===== src/rtl/pipe_ctrl_if.sv =====
// pipe_ctrl_if: pipeline-control request/response bundle between the pipeline and pipe_ctrl
interface pipe_ctrl_if;
  logic        stallreq_if;
  logic        stallreq_id;
  logic        div_start;
  logic        stallreq_mem;
  logic        flush_req;
  logic [31:0] exc_pc;
  logic [3:0]  hold;
  logic [3:0]  bubble;
  logic        flush;
  logic [31:0] new_pc;
  logic        div_busy;
  logic        div_done;
  logic [31:0] stall_cycles;
  modport master (
    output stallreq_if, stallreq_id, div_start, stallreq_mem, flush_req, exc_pc,
    input  hold, bubble, flush, new_pc, div_busy, div_done, stall_cycles
  );
  modport slave (
    input  stallreq_if, stallreq_id, div_start, stallreq_mem, flush_req, exc_pc,
    output hold, bubble, flush, new_pc, div_busy, div_done, stall_cycles
  );
endinterface


===== src/rtl/pipe_ctrl.sv =====
// pipe_ctrl: hold/bubble/flush control with multi-cycle divide stall; PIPE_STALL_CNT_EN enables the stall counter
module pipe_ctrl #(
  parameter int DIV_CYCLES = 32
) (
  input logic        clk,
  input logic        rst,
  pipe_ctrl_if.slave bus
);
  localparam logic [0:0] IDLE = 1'b0;
  localparam logic [0:0] BUSY = 1'b1;
  localparam logic [5:0] CNT_INIT = 6'(DIV_CYCLES - 1);
  logic [0:0] state;
  logic [5:0] cnt;
  logic       div_stall;
  logic       any_stall;
  logic [1:0] lvl;
  logic       quiet;
  // priority-encode the stall sources and build the hold/bubble patterns
  always_comb begin
    div_stall = !bus.flush_req && (state == IDLE ? bus.div_start : cnt != 6'd0);
    lvl = bus.stallreq_mem ? 2'd3 : div_stall ? 2'd2 : bus.stallreq_id ? 2'd1 : 2'd0;
    any_stall = bus.stallreq_mem | div_stall | bus.stallreq_id | bus.stallreq_if;
    quiet = !rst || bus.flush_req;
    bus.hold = quiet ? 4'd0 : any_stall ? 4'((5'd2 << lvl) - 5'd1) : 4'd0;
    bus.bubble = quiet ? 4'hF : any_stall ? 4'd1 << lvl : 4'd0;
    bus.flush = rst && bus.flush_req;
    bus.new_pc = (rst && bus.flush_req) ? bus.exc_pc : 32'd0;
    bus.div_busy = rst && state == BUSY;
    bus.div_done = rst && state == BUSY && cnt == 6'd0 && !bus.flush_req;
  end
  // divider occupancy FSM; flush or reset abandons an in-flight divide
  always_ff @(posedge clk) begin
    if (!rst || bus.flush_req) begin
      state <= IDLE;
      cnt <= 6'd0;
    end else if (state == IDLE) begin
      if (bus.div_start) begin
        state <= BUSY;
        cnt <= CNT_INIT;
      end
    end else if (cnt != 6'd0) begin
      cnt <= cnt - 6'd1;
    end else begin
      state <= IDLE;
    end
  end
`ifdef PIPE_STALL_CNT_EN
  logic [31:0] stall_cnt;
  // count cycles in which the PC is held
  always_ff @(posedge clk) begin
    if (!rst) stall_cnt <= 32'd0;
    else if (bus.hold[0]) stall_cnt <= stall_cnt + 32'd1;
  end
  assign bus.stall_cycles = stall_cnt;
`else
  assign bus.stall_cycles = 32'd0;
`endif
endmodule


===== src/flat_wrapper.sv =====
// flat-port wrapper written by rule: the top's interface ports become plain ports
module pipe_ctrl_flat 
#(
  parameter int DIV_CYCLES = 32
)
  (clk, rst, bus_stallreq_if, bus_stallreq_id, bus_div_start, bus_stallreq_mem, bus_flush_req, bus_exc_pc, bus_hold, bus_bubble, bus_flush, bus_new_pc, bus_div_busy, bus_div_done, bus_stall_cycles);
  pipe_ctrl_if bus_i ();
  input logic clk;
  input logic rst;
  input wire logic [$bits(bus_i.stallreq_if)-1:0] bus_stallreq_if;
  input wire logic [$bits(bus_i.stallreq_id)-1:0] bus_stallreq_id;
  input wire logic [$bits(bus_i.div_start)-1:0] bus_div_start;
  input wire logic [$bits(bus_i.stallreq_mem)-1:0] bus_stallreq_mem;
  input wire logic [$bits(bus_i.flush_req)-1:0] bus_flush_req;
  input wire logic [$bits(bus_i.exc_pc)-1:0] bus_exc_pc;
  output wire logic [$bits(bus_i.hold)-1:0] bus_hold;
  output wire logic [$bits(bus_i.bubble)-1:0] bus_bubble;
  output wire logic [$bits(bus_i.flush)-1:0] bus_flush;
  output wire logic [$bits(bus_i.new_pc)-1:0] bus_new_pc;
  output wire logic [$bits(bus_i.div_busy)-1:0] bus_div_busy;
  output wire logic [$bits(bus_i.div_done)-1:0] bus_div_done;
  output wire logic [$bits(bus_i.stall_cycles)-1:0] bus_stall_cycles;
  assign bus_i.stallreq_if = bus_stallreq_if;
  assign bus_i.stallreq_id = bus_stallreq_id;
  assign bus_i.div_start = bus_div_start;
  assign bus_i.stallreq_mem = bus_stallreq_mem;
  assign bus_i.flush_req = bus_flush_req;
  assign bus_i.exc_pc = bus_exc_pc;
  assign bus_hold = bus_i.hold;
  assign bus_bubble = bus_i.bubble;
  assign bus_flush = bus_i.flush;
  assign bus_new_pc = bus_i.new_pc;
  assign bus_div_busy = bus_i.div_busy;
  assign bus_div_done = bus_i.div_done;
  assign bus_stall_cycles = bus_i.stall_cycles;
  pipe_ctrl #(.DIV_CYCLES(DIV_CYCLES)) u_core (.clk(clk), .rst(rst), .bus(bus_i));
endmodule

===== config.mk =====
export PLATFORM = ihp-sg13g2
export DESIGN_NAME = pipe_ctrl_flat
export DESIGN_NICKNAME = d
export VERILOG_FILES = /design/src/rtl/pipe_ctrl_if.sv /design/src/rtl/pipe_ctrl.sv /design/src/flat_wrapper.sv
export SDC_FILE = /design/constraint.sdc
export NUM_CORES = 1
export LEC_CHECK = 0
export ABC_AREA = 1
export BUFFER_PORTS_ARGS = -buffer_cell sg13g2_buf_4
export CORE_MARGIN = 22
export CORE_UTILIZATION = 30
export CTS_BUF_LIST = sg13g2_buf_8 sg13g2_buf_16
export DETAILED_ROUTE_END_ITERATION = 10
export HOLD_SLACK_MARGIN = 0.02
export PLACE_DENSITY = 0.75
export SLEW_MARGIN = 20
export SYNTH_ARGS = -nofsm -noshare
export SYNTH_HDL_FRONTEND = slang
export SYNTH_SLANG_ARGS = --single-unit

===== constraint.sdc =====
create_clock -name clk -period 1.2 [get_ports clk]
set_clock_uncertainty 0.2 [all_clocks]
set_input_delay 0.24 -clock clk [delete_from_list [all_inputs] [get_ports clk]]
set_output_delay 0.24 -clock clk [all_outputs]
set_load 0.01 [all_outputs]

# Word-level counts from Yosys, hierarchy flattened
# Index checks and enable logic that the tools add are counted.
# totals
out_inout_bits	75
ff_bits	7
input_bits	39
elab_cells	37
# classes
n_bitwise	3
addsub	2
n_mux	15
n_reduce_logical	12
shifts	2
n_eq_ne	1
# op_table
cell	n
2-to-1 mux 32 bit	1
2-to-1 mux 6 bit	3
2-to-1 mux 4 bit	4
logical NOT 6 bit	1
nonzero test 6 bit	1
subtractor 6 x 1 -> 6 bit, second input constant	1
logical AND 1 bit	5
2-to-1 mux 1 bit	5
2-to-1 mux 2 bit	2
<< shifter 1 x 2 -> 4 bit, first input constant	1
<< shifter 2 x 2 -> 4 bit, first input constant	1
subtractor 4 x 1 -> 4 bit, second input constant	1
OR 1 bit	3
logical NOT 1 bit	2
!= test 2 bit, second input constant	1
AND reduction 2 bit	1
nonzero test 2 bit	1
logical OR 1 bit	1

# Logic depth before layout (Yosys ltp)
# Gate-level depths: netlist of run 1.
# depth
depth_word	9
ltp_mapped	7

# Worst setup path before layout of run 1
# Ideal clock, no wire load.
# synth_timing
kind	reg2out
from	register u_core.cnt[0]
to	output port bus_hold[0]
setup_slack_ns	-0.036
path_buffers	0
path_stages_with_launch	7
arrival_time_ns	0.796
cell_sequence	dfrbpq_1 > nor3_2 > nand4_1 > nand3_1 > nand3_1 > nand2_2 > nand2_2
# synth_between
elab_chain_len	9
word_cells_on_any_way	12
cone_classes	1 x add/sub; 1 x shift; 5 x mux; 3 x bitwise; 2 x reduce/logical
# synth_rtl
element	line	text
start, declared	pipe_ctrl.sv:13	logic [5:0] cnt;
start signal, assigned	pipe_ctrl.sv:42	cnt <= cnt - 6'd1;
nonzero test 6 bit *	pipe_ctrl.sv:20	div_stall = !bus.flush_req && (state == IDLE ? bus.div_start : cnt != 6'd0);
2-to-1 mux 1 bit *	pipe_ctrl.sv:20	
logical AND 1 bit *	pipe_ctrl.sv:20	
2-to-1 mux 2 bit (2 in series)	pipe_ctrl.sv:21	lvl = bus.stallreq_mem ? 2'd3 : div_stall ? 2'd2 : bus.stallreq_id ? 2'd1 : 2'd0;
<< shifter 2 x 2 -> 4 bit	pipe_ctrl.sv:24	bus.hold = quiet ? 4'd0 : any_stall ? 4'((5'd2 << lvl) - 5'd1) : 4'd0;
subtractor 4 x 1 -> 4 bit	pipe_ctrl.sv:24	
2-to-1 mux 4 bit * (2 in series)	pipe_ctrl.sv:24	
end, declared	flat_wrapper.sv:16	output wire logic [$bits(bus_i.hold)-1:0] bus_hold;
# Every way passes the cells marked *; elsewhere a longest branch is shown, timed or not.

# Worst setup path in the final report of run 1
# layout_timing
from	register u_core.cnt[0]
to	output port bus_bubble[2]
# layout_between
elab_chain_len	8
word_cells_on_any_way	11
cone_classes	1 x shift; 5 x mux; 3 x bitwise; 2 x reduce/logical
# layout_rtl
element	line	text
nonzero test 6 bit *	pipe_ctrl.sv:20	
2-to-1 mux 1 bit *	pipe_ctrl.sv:20	
logical AND 1 bit *	pipe_ctrl.sv:20	
2-to-1 mux 2 bit or OR 1 bit (tied branches) (2 in series)	pipe_ctrl.sv:21, pipe_ctrl.sv:22	
<< shifter 1 x 2 -> 4 bit or OR 1 bit (tied branches)	pipe_ctrl.sv:25, pipe_ctrl.sv:22	
2-to-1 mux 4 bit * (2 in series)	pipe_ctrl.sv:25	bus.bubble = quiet ? 4'hF : any_stall ? 4'd1 << lvl : 4'd0;
end, declared	flat_wrapper.sv:17	output wire logic [$bits(bus_i.bubble)-1:0] bus_bubble;
# Marks and branches as above.

==> flow_metrics.tcl, run 1 <==
set metrics [dict create \
    power_switching_share 0.236 \
    clk_pin_slew_worst_paths_ns 0.02 \
    drive_gt1_frac 0.439 \
    crit_arrival_ns 0.95 \
    place_area_sq_um 2730 \
    worst_hold_check_slack_ns 0.0870 \
    vdd_ir_drop_max_uv 4430 \
    yosysWarnings 1 \
    required_ns 0.76 \
    p_seq_frac 0.373 \
    synth.largest_area_cell "sg13g2_dfrbpq_1" \
    total_vias_in_the_final_route 1076 \
    totalWireLength_um 6620 \
    root_buffer "sg13g2_buf_8" \
    synth_commonest_cells "35 x sg13g2_buf_1, 32 x sg13g2_nor2b_1, 14 x sg13g2_nand2_1" \
    design_area_sq_um 2890 \
    share_comb_of_total_power 0.347 \
    endpoint_kind "primary output" \
    grt_setup_unrepaired "true" \
    grt_use_total 0.0696 \
    achievable-frequency_ghz 0.718 \
    grt_antenna_before_repair 0 \
    syn-mean-instance-area_sq_um 10.2 \
    p_total_uw 904 \
    die_y_um 112 \
    die_area_sq_um 12600 \
    die_width_um 112 \
    remaining_drc_errors 0 \
    crit_path_max_fanout 3 \
    p_sw_uw 213 \
    p_int_uw 691 \
    dp.cells 238 \
    core-area_sq_um 4380 \
    final.setup.tns_ns -1.26 \
    tap_cells 0 \
    num-fill-cells 237 \
    min-delay-path-class "register to register" \
    place_hpwl_um 6090 \
    placement.io_buffers 81 \
    cts-root-to-sink-buffers 2 \
    top_cells_by_area_synth "sg13g2_dfrbpq_1 25%, sg13g2_nor2b_1 21%, sg13g2_buf_1 18%" \
    placement_rows 17 \
    power.static_leakage_nw 120 \
    number_of_diodes 0 \
    floorplan.initialDensity 0.319 \
    powerDensity_nw_per_um2 313 \
    metal3RoutedLength_um 2050 \
    h-tree-depth 1 \
    violations "setup timing" \
    yosys_most_used_dff "sg13g2_dfrbpq_1" \
    worst_slew_pin_tran_ns 0.147 \
    outcome "complete, but fails checks" \
    fanout_violations 0 \
    yosys.cell_types.count 20 \
    synth-seq-area-share 0.245 \
    worst_setup_path_start_kind "register" \
    wirelength_per_cell_um 27.1 \
    synthesis.instances 137 \
    finalCritPeriodShare 1.16 \
    report.final.hold_viol_count 0 \
    grt_pass1_wl_um 8940 \
    cts_num_sinks 7 \
    ant_nets 0 \
    cell_with_the_most_instances_after_synthesis "sg13g2_buf_1" \
    route.layer.metal2.wl_um 4350 \
    post-place-ws_ns -0.0812 \
    via_count_of_the_first_global_routing_pass 1002 \
    drt_iter0_drc 83 \
    final_cells 244 \
    grt_start_max_net_pins 9 \
    timing.final.max_slew_violations 0 \
    synth_largest_type_area_fraction 0.245 \
    drt_pre_antenna_iters 4 \
    max_slew_margin 0.941 \
    wl_metal4_um 224 \
    final_nets 284 \
    layout-area-overhead-vs-synth_pct 107 \
    finalSetupViolations 11 \
    post_drt_via_cell_ratio 4.41 \
    flops_latches_synth 7 \
    clk-insertion-delay-late_ns 0.12 \
    post_synth_instance_area_sq_um 1400 \
    max-cap-violations 0 \
    clockPowerShare 0.280 \
    postCtsHoldBufs 0 \
    numCtsBuffers 3 \
    gpl.final_weighted_congestion 0.578 \
    num_io_pins 114 \
    path_class "register to primary output" \
    tritoncts "done" \
    finish.utilization 0.660 \
    grt-ovfl-total 0 \
    post-route-min-period_ns 1.39 \
    fin_ws_ns -0.193 \
]
==> state kept, by name, summed over array words and instances (netlist names) <==
| register | count |
|---|---|
| u_core.cnt | 6 |
| u_core.state | 1 |
==> metal layers <==
metal | GRT usage | part of all wire
Metal2 | 0.220 | 0.66
Metal3 | 0.0781 | 0.31
Metal4 | 0 | 0.034
Metal5 | 0 | 0
==> power by group through the flow <==
stage	Clock, mW	Combinational (mW)	Sequential [mW]
after detailed placement	0	0.291	0.340
after floorplan	0	0.139	0.339
final	0.253	0.313	0.337
after global routing	0.265	0.337	0.338
after CTS	0.258	0.294	0.337
after global placement	0	0.283	0.339
==> kinds of logic after synthesis <==
| family | count (synthesis) | synth area share |
|---|---|---|
| and+or+nand+nor | 68 | 0.431 |
| buffers and inverters | 50 | 0.248 |
| AOI/OAI and AO/OA | 10 | 0.0649 |
| DFF | 7 | 0.245 |
| other | 2 | 0.0104 |
==> final cells by class <==
cell class	instances	area, sq um	share of cell area
Clock inverter	1	5.44	0.00188
Tie cell	39	283	0.0979
Multi-Input combinational cell	78	719	0.249
Inverter	14	85.3	0.0295
Timing Repair Buffer	102	1380	0.478
Sequential cell	7	347	0.120
Clock buffer	3	70.8	0.0245
==> critical path, stage by stage, from the launching register on <==
cell and delay (ns):
sg13g2_dfrbpq_2 0.18, sg13g2_nor3_2 0.10, sg13g2_nand4_1 0.14, sg13g2_buf_1 0.10, sg13g2_buf_2 0.09, sg13g2_nand2_2 0.06, sg13g2_a21oi_1 0.07, sg13g2_buf_4 0.09
==> path summary, 6_finish.rpt <==
check	startpoint	slack [ns]	cells past startpoint	end
max reg2reg	u_core.cnt[0]	-0.03	9	u_core.cnt[2]
min reg2reg	u_core.cnt[5]	0.09	1	u_core.cnt[5]
max	u_core.cnt[0]	-0.19	7	bus_bubble[2]
min	u_core.cnt[5]	0.09	1	u_core.cnt[5]
==> timing repair <==
action                                  CTS  global route
hold endpoints to repair                  0             0
setup buffers                             0             2
endpoints found under the setup margin   37            44
resized for setup                         2            14
==> cell usage in the layout (no fill, tap or decap) <==
cell type	count
sg13g2_inv_1	12
sg13g2_inv_2	2
sg13g2_nand2_2	5
sg13g2_o21ai_1	6
sg13g2_nor2b_2	1
sg13g2_a21oi_1	2
sg13g2_buf_8	5
sg13g2_nor2_1	5
sg13g2_nand2_1	12
sg13g2_nand4_1	2
sg13g2_nor2b_1	31
sg13g2_nor3_2	1
sg13g2_tielo	32
sg13g2_tiehi	7
sg13g2_a21oi_2	2
sg13g2_dfrbpq_1	5
sg13g2_nand2b_1	1
sg13g2_buf_4	83
sg13g2_inv_4	1
sg13g2_and3_1	1
sg13g2_nor2_2	2
sg13g2_nor3_1	2
sg13g2_buf_2	3
sg13g2_buf_1	14
sg13g2_dfrbpq_2	2
sg13g2_nand3_1	5
No activity file was read; power rests on OpenSTA's default activity.
==> inputs of run 2 (changes only) <==
Settings changed: PLACE_DENSITY 0.75 to 0.72.
Clock period 1.2 ns to 1.48 ns, I/O delays scaled along.
==> flow_metrics.tcl, run 2 (same netlist as run 1, synthesis figures left out) <==
set metrics [dict create \
    outcome "complete, but fails checks" \
    violations "setup timing" \
    largest_registers "u_core.cnt x6, u_core.state x1" \
    number_of_diodes 0 \
    placement.io_buffers 81 \
    floorplan.initialDensity 0.319 \
    tritoncts "done" \
    vdd_ir_drop_max_uv 3170 \
    worst_setup_path_start_kind "register" \
    drt_pre_antenna_iters 4 \
    max_reg_flops 6 \
    die_width_um 112 \
    grt_use_total 0.0681 \
    max-cap-violations 0 \
    num_io_pins 114 \
    die_area_sq_um 12600 \
    finalCritPeriodShare 1.00 \
    endpoint_kind "primary output" \
    cts_num_sinks 7 \
    drt_iter0_drc 51 \
    post_drt_via_cell_ratio 4.38 \
    wirelength_per_cell_um 27.1 \
    achievable-frequency_ghz 0.675 \
    grt_antenna_before_repair 0 \
    via_count_of_the_first_global_routing_pass 982 \
    h-tree-depth 1 \
    place_area_sq_um 2670 \
    max_slew_margin 0.935 \
    p_total_uw 722 \
    dp.cells 229 \
    tap_cells 0 \
    slowest_cell_on_crit_path "sg13g2_dfrbpq_2" \
    post-place-ws_ns 0.0814 \
    final-seq-area_sq_um 347 \
    largest-register "u_core.cnt" \
    design_area_sq_um 2780 \
    totalWireLength_um 6430 \
    post-route-min-period_ns 1.48 \
    remaining_drc_errors 0 \
    clk_pin_slew_worst_paths_ns 0.02 \
    cts-root-to-sink-buffers 2 \
    final_cells 237 \
    gpl.final_weighted_congestion 0.534 \
    mostFrequentLayoutCell "sg13g2_buf_4" \
    required_ns 0.98 \
    timing.final.max_slew_violations 0 \
    crit_path_max_fanout 5 \
    grt_setup_unrepaired "true" \
    place_hpwl_um 5910 \
    drive_gt1_frac 0.409 \
    power.static_leakage_nw 121 \
    placement_rows 17 \
    worst_path_largest_cell_delay_ns 0.20 \
    grt-ovfl-total 0 \
    layout_common_cells "84 x sg13g2_buf_4, 32 x sg13g2_nor2b_1, 32 x sg13g2_tielo" \
    finalSetupViolations 2 \
    final_nets 277 \
    fin_ws_ns -0.00189 \
    grt_start_max_net_pins 9 \
    layout-area-overhead-vs-synth_pct 99.0 \
    total_vias_in_the_final_route 1037 \
    clk-insertion-delay-late_ns 0.12 \
    grt_pass1_wl_um 8700 \
    worstPathCellList "nor3_2 -> nand4_1 -> nand3_1 -> nand3_1 -> nand2_2 -> nand2_2 -> buf_4" \
    die_y_um 112 \
    powerDensity_nw_per_um2 260 \
    ant_nets 0 \
    worst_slew_pin_tran_ns 0.162 \
    root_buffer "sg13g2_buf_8" \
    report.final.hold_viol_count 0 \
    core-area_sq_um 4380 \
    multi_input_area_sq_um 693 \
    final.setup.tns_ns -0.00350 \
    fanout_violations 0 \
    finish.utilization 0.635 \
    crit_arrival_ns 0.99 \
    num-fill-cells 269 \
    path_class "register to primary output" \
    worst_hold_check_slack_ns 0.0828 \
    min-delay-path-class "register to register" \
    numCtsBuffers 3 \
]
-- run 2: cell types whose count changed in the layout (fill, tap and decap cells not counted), moves of 2 or more --
| cell | previous run | this run |
|---|---|---|
| sg13g2_nand2_2 | 5 | 3 |
| sg13g2_buf_1 | 14 | 9 |
| sg13g2_a21oi_2 | 2 | 0 |
| sg13g2_nand2_1 | 12 | 14 |
| sg13g2_inv_1 | 12 | 14 |
| sg13g2_buf_8 | 5 | 3 |
| sg13g2_a21oi_1 | 2 | 4 |
-- run 2: repair_timing --
| item | in CTS | in global routing |
|---|---|---|
| pin swaps | 2 | 3 |
| hold buffers | 0 | 0 |
| endpoints found under the hold margin | 0 | 0 |
| setup buffers | 2 | 2 |
| resized for setup | 1 | 2 |
| setup endpoints to repair | 4 | 7 |
-- run 2: final timing paths --
kind | endpoint | slack [ns] | cells past startpoint | start
max | bus_hold[0] | -0.002 | 7 | u_core.cnt[0]
min | u_core.cnt[5] | 0.08 | 1 | u_core.cnt[5]
max reg2reg | u_core.cnt[5] | 0.23 | 9 | u_core.cnt[0]
min reg2reg | u_core.cnt[5] | 0.08 | 1 | u_core.cnt[5]
-- run 2: critical path: cells and delay by family (launching register included) --
kind          cells  cell delay (ns)
buf+inv           1             0.08
simple gates      6             0.60
flops             1             0.20
-- run 2: report_power, final --
part / switching (mW) / internal, mW
Combinational: 0.108 / 0.132
Sequential: 0.00540 / 0.270
Clock: 0.0567 / 0.151
Total: 0.170 / 0.552
-- run 2: final cells by class --
cell class                      instances  share of cell area
Timing Repair Buffer                   95               0.469
Multi-Input combinational cell         78               0.249
Sequential cell                         7               0.125
Tie cell                               39               0.102
Inverter                               14              0.0281
Clock buffer                            3              0.0255
Clock inverter                          1             0.00196
-- run 2: routing by layer --
metal	up-vias	wire (um)	global-route usage	share of wire
Metal1	553	-	-	-
Metal2	465	4450	0.218	0.69
Metal3	19	1880	0.0747	0.29
Metal4	0	105	0	0.016
Metal5	-	0	0	0
==> inputs of run 3 (changes only) <==
Settings changed: ABC_AREA 1 to default.
==> flow_metrics.tcl, run 3 <==
set metrics [dict create \
    num-fill-cells 251 \
    grt_use_total 0.0667 \
    yosys.cell_types.count 24 \
    num_io_pins 114 \
    h-tree-depth 1 \
    synth_largest_type_area_fraction 0.243 \
    largest_registers "u_core.cnt x6, u_core.state x1" \
    achievable-frequency_ghz 0.674 \
    tritoncts "done" \
    post_synth_instance_area_sq_um 1410 \
    worst_hold_check_slack_ns 0.115 \
    max_slew_margin 0.879 \
    placement.io_buffers 81 \
    via_count_of_the_first_global_routing_pass 1097 \
    ant_nets 0 \
    synth_commonest_cells "38 x sg13g2_buf_1, 35 x sg13g2_and2_1, 8 x sg13g2_nor2_1" \
    flops_latches_synth 7 \
    power.static_leakage_nw 122 \
    post_drt_via_cell_ratio 4.61 \
    numCtsBuffers 3 \
    min_from "u_core.cnt[5]" \
    fin_ws_ns -0.00363 \
    core-area_sq_um 4380 \
    timing.final.max_slew_violations 0 \
    report.final.hold_viol_count 0 \
    layout-area-overhead-vs-synth_pct 98.8 \
    wirelength_per_cell_um 27.3 \
    cell_with_the_most_instances_after_synthesis "sg13g2_buf_1" \
    post-route-min-period_ns 1.48 \
    rrSetupSlack_ns 0.25 \
    worst_slew_pin_tran_ns 0.303 \
    outcome "complete, but fails checks" \
    violations "setup timing" \
    mostFrequentLayoutCell "sg13g2_buf_4" \
    hold_path_end "u_core.cnt[5]" \
    timing.rr.end "u_core.cnt[4]" \
    drt_iter0_drc 52 \
    synth.largest_area_cell "sg13g2_dfrbpq_1" \
    grt_setup_unrepaired "true" \
    worstHoldPathCells 2 \
    syn-mean-instance-area_sq_um 10.8 \
    powerDensity_nw_per_um2 253 \
    worst_reg2reg_path_startpoint "u_core.cnt[1]" \
    final_nets 273 \
    remaining_drc_errors 0 \
    root_buffer "sg13g2_buf_8" \
    largest-register "u_core.cnt" \
    number_of_diodes 0 \
    grt_start_max_net_pins 9 \
    gpl.final_weighted_congestion 0.585 \
    drt_pre_antenna_iters 4 \
    critPathLaunch "u_core.cnt[1]" \
    placement_rows 17 \
    grt_pass1_wl_um 8880 \
    synthesis.instances 131 \
    clk-insertion-delay-late_ns 0.12 \
    required_ns 0.98 \
    cts_num_sinks 7 \
    drive_gt1_frac 0.395 \
    crit_path_max_fanout 4 \
    cts-root-to-sink-buffers 2 \
    max_reg_flops 6 \
    grt-ovfl-total 0 \
    place_hpwl_um 5730 \
    die_y_um 113 \
    top_cells_by_area_synth "sg13g2_dfrbpq_1 24%, sg13g2_and2_1 22%, sg13g2_buf_1 20%" \
    finalCritPeriodShare 1.00 \
    yosysWarnings 1 \
    p_total_uw 712 \
    tap_cells 0 \
    layout_common_cells "81 x sg13g2_buf_4, 35 x sg13g2_and2_1, 32 x sg13g2_tielo" \
    yosys_most_used_dff "sg13g2_dfrbpq_1" \
    postCtsHoldBufs 0 \
    path_class "register to primary output" \
    min-delay-path-class "register to register" \
    synth-seq-area-share 0.243 \
    total_vias_in_the_final_route 1075 \
    worst_setup_path_start_kind "register" \
    crit_arrival_ns 0.99 \
    fanout_violations 0 \
    clk_pin_slew_worst_paths_ns 0.02 \
    vdd_ir_drop_max_uv 3220 \
    grt_antenna_before_repair 0 \
    endpoint_kind "primary output" \
    floorplan.initialDensity 0.323 \
    post-place-ws_ns 0.0940 \
    max-cap-violations 0 \
    die_area_sq_um 12700 \
    reg2reg_depth 5 \
    die_width_um 113 \
    totalWireLength_um 6350 \
    finalSetupViolations 1 \
]
-- run 3: through the flow --
stage | cells | setup TNS (ns) | util | area, sq um
global placement | 226 | 0 | 0.614 | 2690
detailed placement | 226 | 0 | 0.614 | 2690
CTS | 231 | 0 | 0.635 | 2780
global route | 233 | -0.320 | 0.642 | 2810
finish | 233 | -0.00363 | 0.642 | 2810
floorplan | 168 | 0 | - | 1680
-- run 3: final cells by class --
type                    count  area [sq um]  area share
multi-input cells          79           753       0.268
inverters                   5          27.2     0.00968
clock buffers               3          70.8      0.0252
clock inverters             1          5.44     0.00194
tie cells                  39           283       0.101
repair buffers             99          1320       0.471
flip-flops and latches      7           347       0.123
-- run 3: worst max-delay path, stage by stage, from the launching register on --
cell,delay [ns]
sg13g2_dfrbpq_1,0.19
sg13g2_nor4_2,0.17
sg13g2_nand3b_1,0.12
sg13g2_buf_4,0.10
sg13g2_a21oi_2,0.07
sg13g2_a21o_1,0.13
sg13g2_buf_8,0.08
-- run 3: worst max path at each step --
| stage | to |
|---|---|
| 2_1_floorplan | bus_bubble[0] |
| 3_3_place_gp | bus_new_pc[31] |
| 3_5_place_dp | bus_new_pc[0] |
| 4_1_cts | bus_bubble[1] |
| 5_1_grt | bus_bubble[1] |
| 6_report | bus_bubble[1] |
-- run 3: what timing repair did --
action                     CTS  global route
resized for setup            0             4
pin swaps                    2             4
setup buffers                1             2
setup endpoints to repair    6             7
-- run 3: per-layer routing --
layer	track usage	wire, um
Metal5	0	0
Metal4	0	200
Metal3	0.0827	2230
Metal2	0.200	3920
-- run 3: where the power goes --
| group | internal [mW] | switching, mW |
|---|---|---|
| Combinational | 0.126 | 0.105 |
| Clock | 0.151 | 0.0567 |
| Sequential | 0.269 | 0.00423 |
-- run 3: logic make-up (layout without fill, tap and decap cells) --
group                  after synthesis  count (layout)  share of synthesized area
AOI/OAI and AO/OA                   17              17                      0.128
and+or+nand+nor                     62              62                      0.404
DFF                                  7               7                      0.243
other                                2              39                     0.0103
buffers and inverters               43             108                      0.214
